--- src/rtl/neuron_volley_gen.sv ---
// neuron_volley_gen
// One layer of integrate-and-fire neurons evaluated over a gamma window of
// GAMMA_PERIOD sampled cycles. Each neuron accumulates the weights of the
// active input spikes. It fires once, one cycle after its potential first
// reaches THRESHOLD. After firing it stops integrating for the rest of the
// window. time_val tags each output cycle with the window-relative sample
// time. It reads all-ones whenever no window output is pending.
//
// Optional feature: define NEURON_LEAK_EN to enable leak. With leak, a
// non-fired neuron that sees zero summed input in a RUN cycle loses one unit
// of potential, floored at zero. When the macro is undefined, potential never
// decreases within a window.
module neuron_volley_gen #(
  parameter int NUM_NEURONS  = 16,
  parameter int NUM_INPUTS   = 16,
  parameter int WEIGHT_W     = 3,
  parameter int THRESHOLD    = 8,
  parameter int GAMMA_PERIOD = 16
) (
  input  logic                                        clk,
  input  logic                                        rst_l,
  input  logic                                        start,
  input  logic [NUM_INPUTS-1:0]                       input_spikes,
  input  logic [NUM_NEURONS*NUM_INPUTS*WEIGHT_W-1:0]  weights,
  output logic [NUM_NEURONS-1:0]                      spike_volley,
  output logic [$clog2(GAMMA_PERIOD):0]               time_val,
  output logic                                        busy,
  output logic                                        volley_done
);

  localparam int TV_W    = $clog2(GAMMA_PERIOD) + 1;
  localparam int W_MAX   = (1 << WEIGHT_W) - 1;
  // Worst case: every input active with maximum weight for the whole window.
  localparam int POT_MAX = NUM_INPUTS * GAMMA_PERIOD * W_MAX;
  localparam int POT_W   = (POT_MAX < 1) ? 1 : $clog2(POT_MAX + 1);
  localparam logic [TV_W-1:0] T_LAST = TV_W'(GAMMA_PERIOD - 1);

  typedef enum logic {
    S_IDLE,
    S_RUN
  } state_t;

  state_t                 r_state;
  logic [TV_W-1:0]        r_t;
  logic [POT_W-1:0]       r_pot [NUM_NEURONS];
  logic [NUM_NEURONS-1:0] r_fired;

  // Output stage: one cycle behind the sampling cycle.
  logic [NUM_NEURONS-1:0] r_spike_p1;
  logic [TV_W-1:0]        r_tval_p1;
  logic                   r_busy;
  logic                   r_done_p1;

  logic [POT_W-1:0]       w_sum     [NUM_NEURONS];
  logic [POT_W-1:0]       w_pot_nxt [NUM_NEURONS];
  logic [NUM_NEURONS-1:0] w_cross;

  // Threshold test done in 64 bits so THRESHOLD may exceed the potential range.
  function automatic logic f_reaches(input logic [POT_W-1:0] p);
    return (64'(p) >= 64'(THRESHOLD));
  endfunction

`ifdef NEURON_LEAK_EN
  // Leak by one unit, saturating at zero.
  function automatic logic [POT_W-1:0] f_leak_floor(input logic [POT_W-1:0] p);
    return (p == '0) ? '0 : (p - POT_W'(1));
  endfunction
`endif

  // Stage p0: weighted sum of the active inputs for every neuron.
  always_comb begin
    for (int n = 0; n < NUM_NEURONS; n++) begin
      w_sum[n] = '0;
      for (int j = 0; j < NUM_INPUTS; j++) begin
        if (input_spikes[j]) begin
          w_sum[n] = w_sum[n] + POT_W'(weights[(n*NUM_INPUTS+j)*WEIGHT_W +: WEIGHT_W]);
        end
      end
    end
  end

  // Updated potential and first-crossing detection for non-fired neurons.
  always_comb begin
    for (int n = 0; n < NUM_NEURONS; n++) begin
      w_pot_nxt[n] = r_pot[n] + w_sum[n];
`ifdef NEURON_LEAK_EN
      if (w_sum[n] == '0) begin
        w_pot_nxt[n] = f_leak_floor(r_pot[n]);
      end
`endif
      w_cross[n] = !r_fired[n] && f_reaches(w_pot_nxt[n]);
    end
  end

  // Window FSM: integration state plus the registered output stage.
  always_ff @(posedge clk) begin
    if (!rst_l) begin
      r_state    <= S_IDLE;
      r_t        <= '0;
      r_fired    <= '0;
      for (int n = 0; n < NUM_NEURONS; n++) begin
        r_pot[n] <= '0;
      end
      r_spike_p1 <= '0;
      r_tval_p1  <= '1;
      r_busy     <= 1'b0;
      r_done_p1  <= 1'b0;
    end else begin
      r_spike_p1 <= '0;
      r_tval_p1  <= '1;
      r_done_p1  <= 1'b0;
      case (r_state)
        S_IDLE: begin
          if (start) begin
            r_state <= S_RUN;
            r_t     <= '0;
            r_fired <= '0;
            for (int n = 0; n < NUM_NEURONS; n++) begin
              r_pot[n] <= '0;
            end
            r_busy  <= 1'b1;
          end
        end
        S_RUN: begin
          // start is ignored here; the window always runs to completion.
          for (int n = 0; n < NUM_NEURONS; n++) begin
            if (!r_fired[n]) begin
              r_pot[n] <= w_pot_nxt[n];
              if (w_cross[n]) begin
                r_fired[n] <= 1'b1;
              end
            end
          end
          // Stage p1 boundary: fire pulses and time tag of this sample.
          r_spike_p1 <= w_cross;
          r_tval_p1  <= r_t;
          if (r_t == T_LAST) begin
            r_state   <= S_IDLE;
            r_busy    <= 1'b0;
            r_done_p1 <= 1'b1;
          end else begin
            r_t <= r_t + TV_W'(1);
          end
        end
        default: begin
          r_state <= S_IDLE;
          r_busy  <= 1'b0;
        end
      endcase
    end
  end

  assign spike_volley = r_spike_p1;
  assign time_val     = r_tval_p1;
  assign busy         = r_busy;
  assign volley_done  = r_done_p1;

endmodule
--- config.mk ---
export PLATFORM = asap7
export DESIGN_NAME = neuron_volley_gen
export DESIGN_NICKNAME = d
export VERILOG_FILES = /design/src/rtl/neuron_volley_gen.sv
export SDC_FILE = /design/constraint.sdc
export NUM_CORES = 2
export LEC_CHECK = 0
export ABC_CLOCK_PERIOD_IN_PS = 1665
export BUFFER_PORTS_ARGS = -buffer_cell BUFx2_ASAP7_75t_R
export CORE_ASPECT_RATIO = 1.4
export CORE_MARGIN = 1.5
export CORE_UTILIZATION = 31
export CORNER = BC
export DETAILED_ROUTE_END_ITERATION = 10
export GPL_ROUTABILITY_DRIVEN = 0
export PLACE_DENSITY_LB_ADDON = 0.2
export SLEW_MARGIN = 20
export SYNTH_ARGS = -nofsm -noshare
export SYNTH_HDL_FRONTEND = slang
export SYNTH_SLANG_ARGS = --single-unit
--- constraint.sdc ---
# times in ps, capacitances in fF
create_clock -name clk -period 1665 [get_ports clk]
set_input_delay 333 -clock clk [delete_from_list [all_inputs] [get_ports clk]]
set_output_delay 333 -clock clk [all_outputs]
set_load 5 [all_outputs]
Word-level counts from Yosys, hierarchy flattened
Memory sizes are Yosys's and may differ from the RTL's.
Index checks and enable logic that the tools add are counted.
- input port bits: 787
- word-level logic and storage cells: 753
- RAM bits: 176
- memories kept: 1
- output and inout port bits: 23
- register bits after elaboration: 45
- memories (memory ; depth ; width ; read ports ; clocked after Yosys merged registers in ; wr ports ; RTL line ; RTL):
    r_pot ; 16 ; 11 ; 16 ; 0 ; 16 ; 45 ; logic [POT_W-1:0] r_pot [NUM_NEURONS];
- mux-type cells: 400
- $lt $le $gt $ge: 16
- add/subtract/negate cells: 257
- reduce and logical (&&, ||, !) cells: 35
- equal/unequal tests: 4
- bitwise logic cells: 33
- operators by type and width (kind ; number):
    11-bit two-way mux ; 272
    11-bit by 3-bit adder with 11-bit output ; 240
    11-bit adder ; 16
    11-bit by 4-bit greater-or-equal comparator with 1-bit output, second input constant ; 16
    1-bit two-way mux ; 105
    3-bit two-way mux ; 16
    1-bit bitwise OR ; 32
    16-bit case mux with 2 select lines ; 1
    1-bit logical AND ; 16
    1-bit logical NOT ; 16
    16-bit two-way mux ; 1
    5-bit two-way mux ; 2
    5-bit case mux with 2 select lines ; 1
    2-bit AND reduction ; 3
    5-bit by 1-bit adder with 5-bit output, second input constant ; 1
    5-bit by 4-bit == test with 1-bit output, second input constant ; 1
    2-bit != test, second input constant ; 2
    1-bit case mux with 2 select lines ; 2
    2-bit by 1-bit != test with 1-bit output, second input constant ; 1
    1-bit NOT ; 1

Longest topological paths before layout
- depth in word-level cells: 37
- mapped depth: 68
- mapped depth without buffers: 61

Worst setup path before layout
Ideal clock, no wire load.
- path kind: input to register
- from: input port input_spikes[0]
- to: register r_fired[0]
- buffers on the path: 6
- slack: -114.9 ps
- stages: 62
- arrival time: 1769.8 ps
- data required time: 1654.9 ps
- library setup time: 10.1 ps
- cell sequence: BUFx6f BUFx6f BUFx3 BUFx3 BUFx2 BUFx2 AND3x1 FAx1 OA21x2 FAx1 NOR2x1 AO21x1 INVx1 FAx1 OR2x2 OAI21x1 INVx1 FAx1 [26 not listed] FAx1 NOR2x1 AO21x1 FAx1 NAND2x1 OA21x2 FAx1 OA21x2 FAx1 FAx1 MAJx2 MAJx2 FAx1 XNOR2x2 XNOR2x2 OR4x1 AO21x1 OA211x2
- longest elaborated chain between the ends: 37
- ends and longest elaborated chain (what ; RTL line ; RTL):
    start, declared ; 23 ; input logic [NUM_INPUTS-1:0] input_spikes,
    3-bit two-way mux * ; 75 ; if (input_spikes[j]) begin
    11-bit by 3-bit adder with 11-bit output ; 76 ; w_sum[n] = w_sum[n] + POT_W'(weights[(n*NUM_INPUTS+j)*WEIGHT_W +: WEIGHT_W]);
    11-bit two-way mux * ; 75 ;
    11-bit by 3-bit adder with 11-bit output ; 76 ;
    11-bit two-way mux * ; 75 ;
    11-bit by 3-bit adder with 11-bit output ; 76 ;
    11-bit two-way mux * ; 75 ;
    11-bit by 3-bit adder with 11-bit output ; 76 ;
    [21 not listed] ; - ;
    11-bit by 3-bit adder with 11-bit output ; 76 ;
    11-bit two-way mux * ; 75 ;
    11-bit adder * ; 85 ; w_pot_nxt[n] = r_pot[n] + w_sum[n];
    11-bit by 4-bit greater-or-equal comparator with 1-bit output * ; 60 ; return (64'(p) >= 64'(THRESHOLD));
    1-bit logical AND * ; 91 ; w_cross[n] = !r_fired[n] && f_reaches(w_pot_nxt[n]);
    1-bit two-way mux * ; 129 ; if (w_cross[n]) begin
    1-bit two-way mux * ; 127 ; if (!r_fired[n]) begin
    16-bit case mux with 2 select lines * ; 112 ; case (r_state)
    end signal, assigned ; 100 ; r_fired <= '0;
    end signal, assigned ; 117 ; r_fired <= '0;
    end signal, assigned by index ; 130 ; r_fired[n] <= 1'b1;
    end, declared ; 46 ; logic [NUM_NEURONS-1:0] r_fired;
Every way passes the cells marked *; elsewhere a longest branch is shown, timed or not.
A chain may end at the register's enable or synchronous reset.

Worst setup path in the final report
- from: input port input_spikes[0]
- to: register r_fired[9]
The elaborated chain is that of the path after synthesis.

==> run_summary.xml <==
<?xml version="1.0" encoding="UTF-8"?>
<metrics>
  <group name="outcome">
    <metric name="run_status" unit="">finished, violations left</metric>
    <metric name="failed_checks" unit="">negative setup slack</metric>
  </group>
  <group name="timing">
    <metric name="tightest_slew" unit="ps">203</metric>
    <metric name="finalHoldViolCount" unit="">0</metric>
    <metric name="clock.fmax" unit="GHz">0.590</metric>
    <metric name="final_max_slew_viol_count" unit="">0</metric>
    <metric name="timing.max_slew.rel_slack" unit="%">36.5</metric>
    <metric name="number_of_setup_violations_in_the_final_report" unit="">43</metric>
    <metric name="layout_worst_path_cycle_share" unit="%">102</metric>
    <metric name="final.setup.worst_slack" unit="ps">-30.0</metric>
    <metric name="grt_setup_unrepaired" unit="">true</metric>
    <metric name="final_critical_period" unit="ps">1695</metric>
    <metric name="fin_worst_skew" unit="ps">6.81</metric>
  </group>
  <group name="die">
    <metric name="ios" unit="">810</metric>
    <metric name="core_region" unit="um^2">2500</metric>
    <metric name="initial_utilization" unit="%">31.1</metric>
    <metric name="die_width" unit="um">45.3</metric>
    <metric name="die_h" unit="um">62.3</metric>
    <metric name="placement_rows" unit="">219</metric>
    <metric name="design.die.area" unit="um^2">2820</metric>
  </group>
  <group name="place">
    <metric name="dp_hpwl" unit="mm">23.9</metric>
    <metric name="place_inst" unit="">8396</metric>
    <metric name="io_buffers" unit="">809</metric>
    <metric name="dpl_worst_slack" unit="ps">-140</metric>
  </group>
  <group name="setup_path">
    <metric name="timing.critical_path.required" unit="ps">1719</metric>
    <metric name="crit_slowest_cell" unit="">FAx1</metric>
    <metric name="start_kind" unit="">primary input</metric>
    <metric name="arrival_time_reported_for_the_critical_path_endpoint" unit="ps">1749</metric>
    <metric name="critPathCaptureType" unit="">flop</metric>
    <metric name="critPathMostFrequentCell" unit="">FAx1</metric>
    <metric name="timing.setup.critical_path_class" unit="">primary input to flop</metric>
    <metric name="critPathMaxStageDelay" unit="ps">43</metric>
    <metric name="crit_path_max_fanout" unit="">7</metric>
  </group>
  <group name="logic_synthesis">
    <metric name="synthDominantAreaCellType" unit="">FAx1</metric>
    <metric name="netlist_top_cells_count" unit="">NAND2x1, INVx1, AND2x2</metric>
    <metric name="syn_inst" unit="">6693</metric>
    <metric name="synth_async_sr_flop_share" unit="%">0</metric>
    <metric name="synth_top_area_share" unit="%">12.8</metric>
    <metric name="synthMostInstantiatedCell" unit="">NAND2x1</metric>
    <metric name="synthesis.nets" unit="">7969</metric>
    <metric name="synth_warnings" unit="">1</metric>
    <metric name="ys_top_cells_by_area" unit="">FAx1, XNOR2x2, NAND2x1, DFFHQNx1, AND2x2</metric>
    <metric name="postSynth.topFlopCell" unit="">DFFHQNx1</metric>
    <metric name="number_of_synthesized_register_bits" unit="">221</metric>
    <metric name="yosysSeqAreaShare" unit="%">8.29</metric>
    <metric name="syn_area_per_cell" unit="um^2">0.116</metric>
    <metric name="synth_cell_type_count" unit="">52</metric>
    <metric name="netlist_area" unit="um^2">778</metric>
  </group>
  <group name="clock_network">
    <metric name="tritoncts" unit="">built</metric>
    <metric name="cts.root.buffer_cell" unit="">BUFx16f</metric>
    <metric name="clockBufferDepth" unit="">3</metric>
    <metric name="insertion_delay" unit="ps">64</metric>
    <metric name="clkSinkCount" unit="">221</metric>
    <metric name="cts_buffers" unit="">13</metric>
    <metric name="cts_hold_buf" unit="">0</metric>
    <metric name="cts.clk_slew.worst_paths" unit="ps">17</metric>
    <metric name="count_of_h_tree_levels_built_during_cts" unit="">1</metric>
  </group>
  <group name="run">
    <metric name="maxCapViolations" unit="">0</metric>
  </group>
  <group name="detailed_routing">
    <metric name="wl" unit="mm">27.5</metric>
    <metric name="drtPass1Iterations" unit="">4</metric>
    <metric name="drt_iter0_markers" unit="">1333</metric>
    <metric name="num_vias" unit="">67100</metric>
    <metric name="post-route-drc-count" unit="">0</metric>
    <metric name="avgViaCountPerCell" unit="">7.81</metric>
    <metric name="ant_nets" unit="">0</metric>
    <metric name="detail_route.wl_per_cell" unit="um">3.21</metric>
  </group>
  <group name="layout">
    <metric name="post_route_cells_drive_above_1_share" unit="%">49.7</metric>
    <metric name="final.fill_count" unit="">12600</metric>
    <metric name="layout.cells.non_filler" unit="">8584</metric>
    <metric name="insertedDiodeCount" unit="">0</metric>
    <metric name="core_occupancy_in_the_finished_layout" unit="%">36.7</metric>
    <metric name="design.final.nets" unit="">9307</metric>
    <metric name="layout_area_growth_over_synthesis" unit="%">18.0</metric>
  </group>
  <group name="power_and_ir_drop">
    <metric name="p_clk_share" unit="%">3.1</metric>
    <metric name="power.switching_fraction" unit="%">44.7</metric>
    <metric name="power_report.internal_total" unit="mW">3.42</metric>
    <metric name="power_switching" unit="mW">2.76</metric>
    <metric name="power.ir.vdd_worst" unit="V">0.00235</metric>
    <metric name="powerDensity" unit="nW/um^2">6740</metric>
    <metric name="p_comb_share" unit="%">91.0</metric>
    <metric name="power_leakage" unit="nW">671</metric>
    <metric name="power.sequential.fraction" unit="%">5.9</metric>
  </group>
  <group name="grt">
    <metric name="grt_max_degree" unit="">64</metric>
    <metric name="grt_pass1_wl" unit="mm">38.4</metric>
    <metric name="first_global_vias" unit="">58500</metric>
    <metric name="grt_util_all_layers" unit="%">11.2</metric>
    <metric name="grt_overflow" unit="">0</metric>
  </group>
  <group name="worst_hold_path">
    <metric name="hold_class" unit="">flop to flop</metric>
  </group>
</metrics>
==> critical path: cells and delay by family <==
kind | cells | cell delay [ps]
compound gates | 16 | 345
fa+ha+maj | 21 | 657
buf+inv | 11 | 158
simple gates | 15 | 239
==> state kept, by name (all words and copies together), names as in the netlist <==
| name | cells |
|---|---|
| busy | 1 |
| r_fired | 16 |
| r_pot | 176 |
| r_state | 1 |
| r_t | 5 |
| spike_volley | 16 |
| time_val | 5 |
| volley_done | 1 |
==> metal layers <==
metal  vias to the layer above  wire length, um  GRT usage, %
M2                       38300            10900          27.0
M6                           0               17             0
M1                       24400                -             -
M3                        3996            12300          20.9
M5                          14              679          1.86
M4                         378             3640          5.20
M7                           -                0             0
==> final timing paths <==
| check | from | slack, ps | to | depth (start not counted) |
|---|---|---|---|---|
| hold / removal | r_pot[1][34] | 36 | r_pot[1][34] | 1 |
| setup / recovery | input_spikes[0] | -30 | r_fired[9] | 63 |
| setup reg to reg | r_state | 1189 | r_pot[0][86] | 9 |
| hold reg to reg | r_pot[1][34] | 36 | r_pot[1][34] | 1 |
==> cells in the final DEF, fill, tap and decap left out, types with 221 or more instances in the layout <==
cell and n:
AND2x2 614, AND3x1 221, AO21x1 279, BUFx2 808, BUFx3 743, DFFHQNx1 221, FAx1 489, INVx1 637
NAND2x1 740, NOR2x1 266, OA21x2 334, OAI21x1 224, XNOR2x2 606
==> final cells by class <==
type | instances | area, um^2 | area share (%)
Tap cell | 548 | 16.0 | 1.74
Clock buffer | 20 | 6.30 | 0.687
Timing Repair Buffer | 1610 | 134 | 14.6
Multi-Input combinational cell | 5517 | 667 | 72.7
Sequential cell | 221 | 64.4 | 7.03
Inverter | 668 | 29.7 | 3.24
==> timing repair <==
action	4_1_cts	5_1_grt
gates cloned	1	0
setup buffers	53	122
pin swaps	210	387
setup endpoints to repair	85	129
gates resized for setup	54	96
==> stage by stage <==
| step | cell area [um^2] | TNS [ps] | hold slack, ps | power (mW) |
|---|---|---|---|---|
| 6_report | 917 | -558 | 35.6 | 6.18 |
| 5_1_grt | 917 | -5054 | 36.8 | 6.42 |
| 4_1_cts | 903 | -225 | 35.7 | 6.11 |
| 3_5_place_dp | 889 | -11443 | 35.2 | 5.89 |
| 3_3_place_gp | 889 | -9524 | 35.4 | 5.85 |
| 2_1_floorplan | 781 | -845 | 34.4 | 4.86 |
==> logic make-up (layout without fill, tap and decap cells) <==
logic type / Yosys count / count (layout) / synth area share [%]
AO/OA/AOI/OAI: 1549 / 1549 / 24.1
XOR/XNOR: 727 / 727 / 15.0
adder cells (fa/ha/maj): 630 / 630 / 15.2
buffers and inverters: 955 / 2298 / 6.57
flip-flops: 221 / 221 / 8.29
AND/OR/NAND/NOR: 2611 / 2611 / 30.8
==> power groups by stage <==
stage | clock network [mW] | logic, mW | registers [mW]
after global placement | 0 | 5.48 | 0.372
final | 0.190 | 5.63 | 0.365
after global routing | 0.198 | 5.85 | 0.368
after detailed placement | 0 | 5.52 | 0.372
after CTS | 0.192 | 5.55 | 0.365
after floorplan | 0 | 4.50 | 0.358
Power figures use the tool's default switching activity.
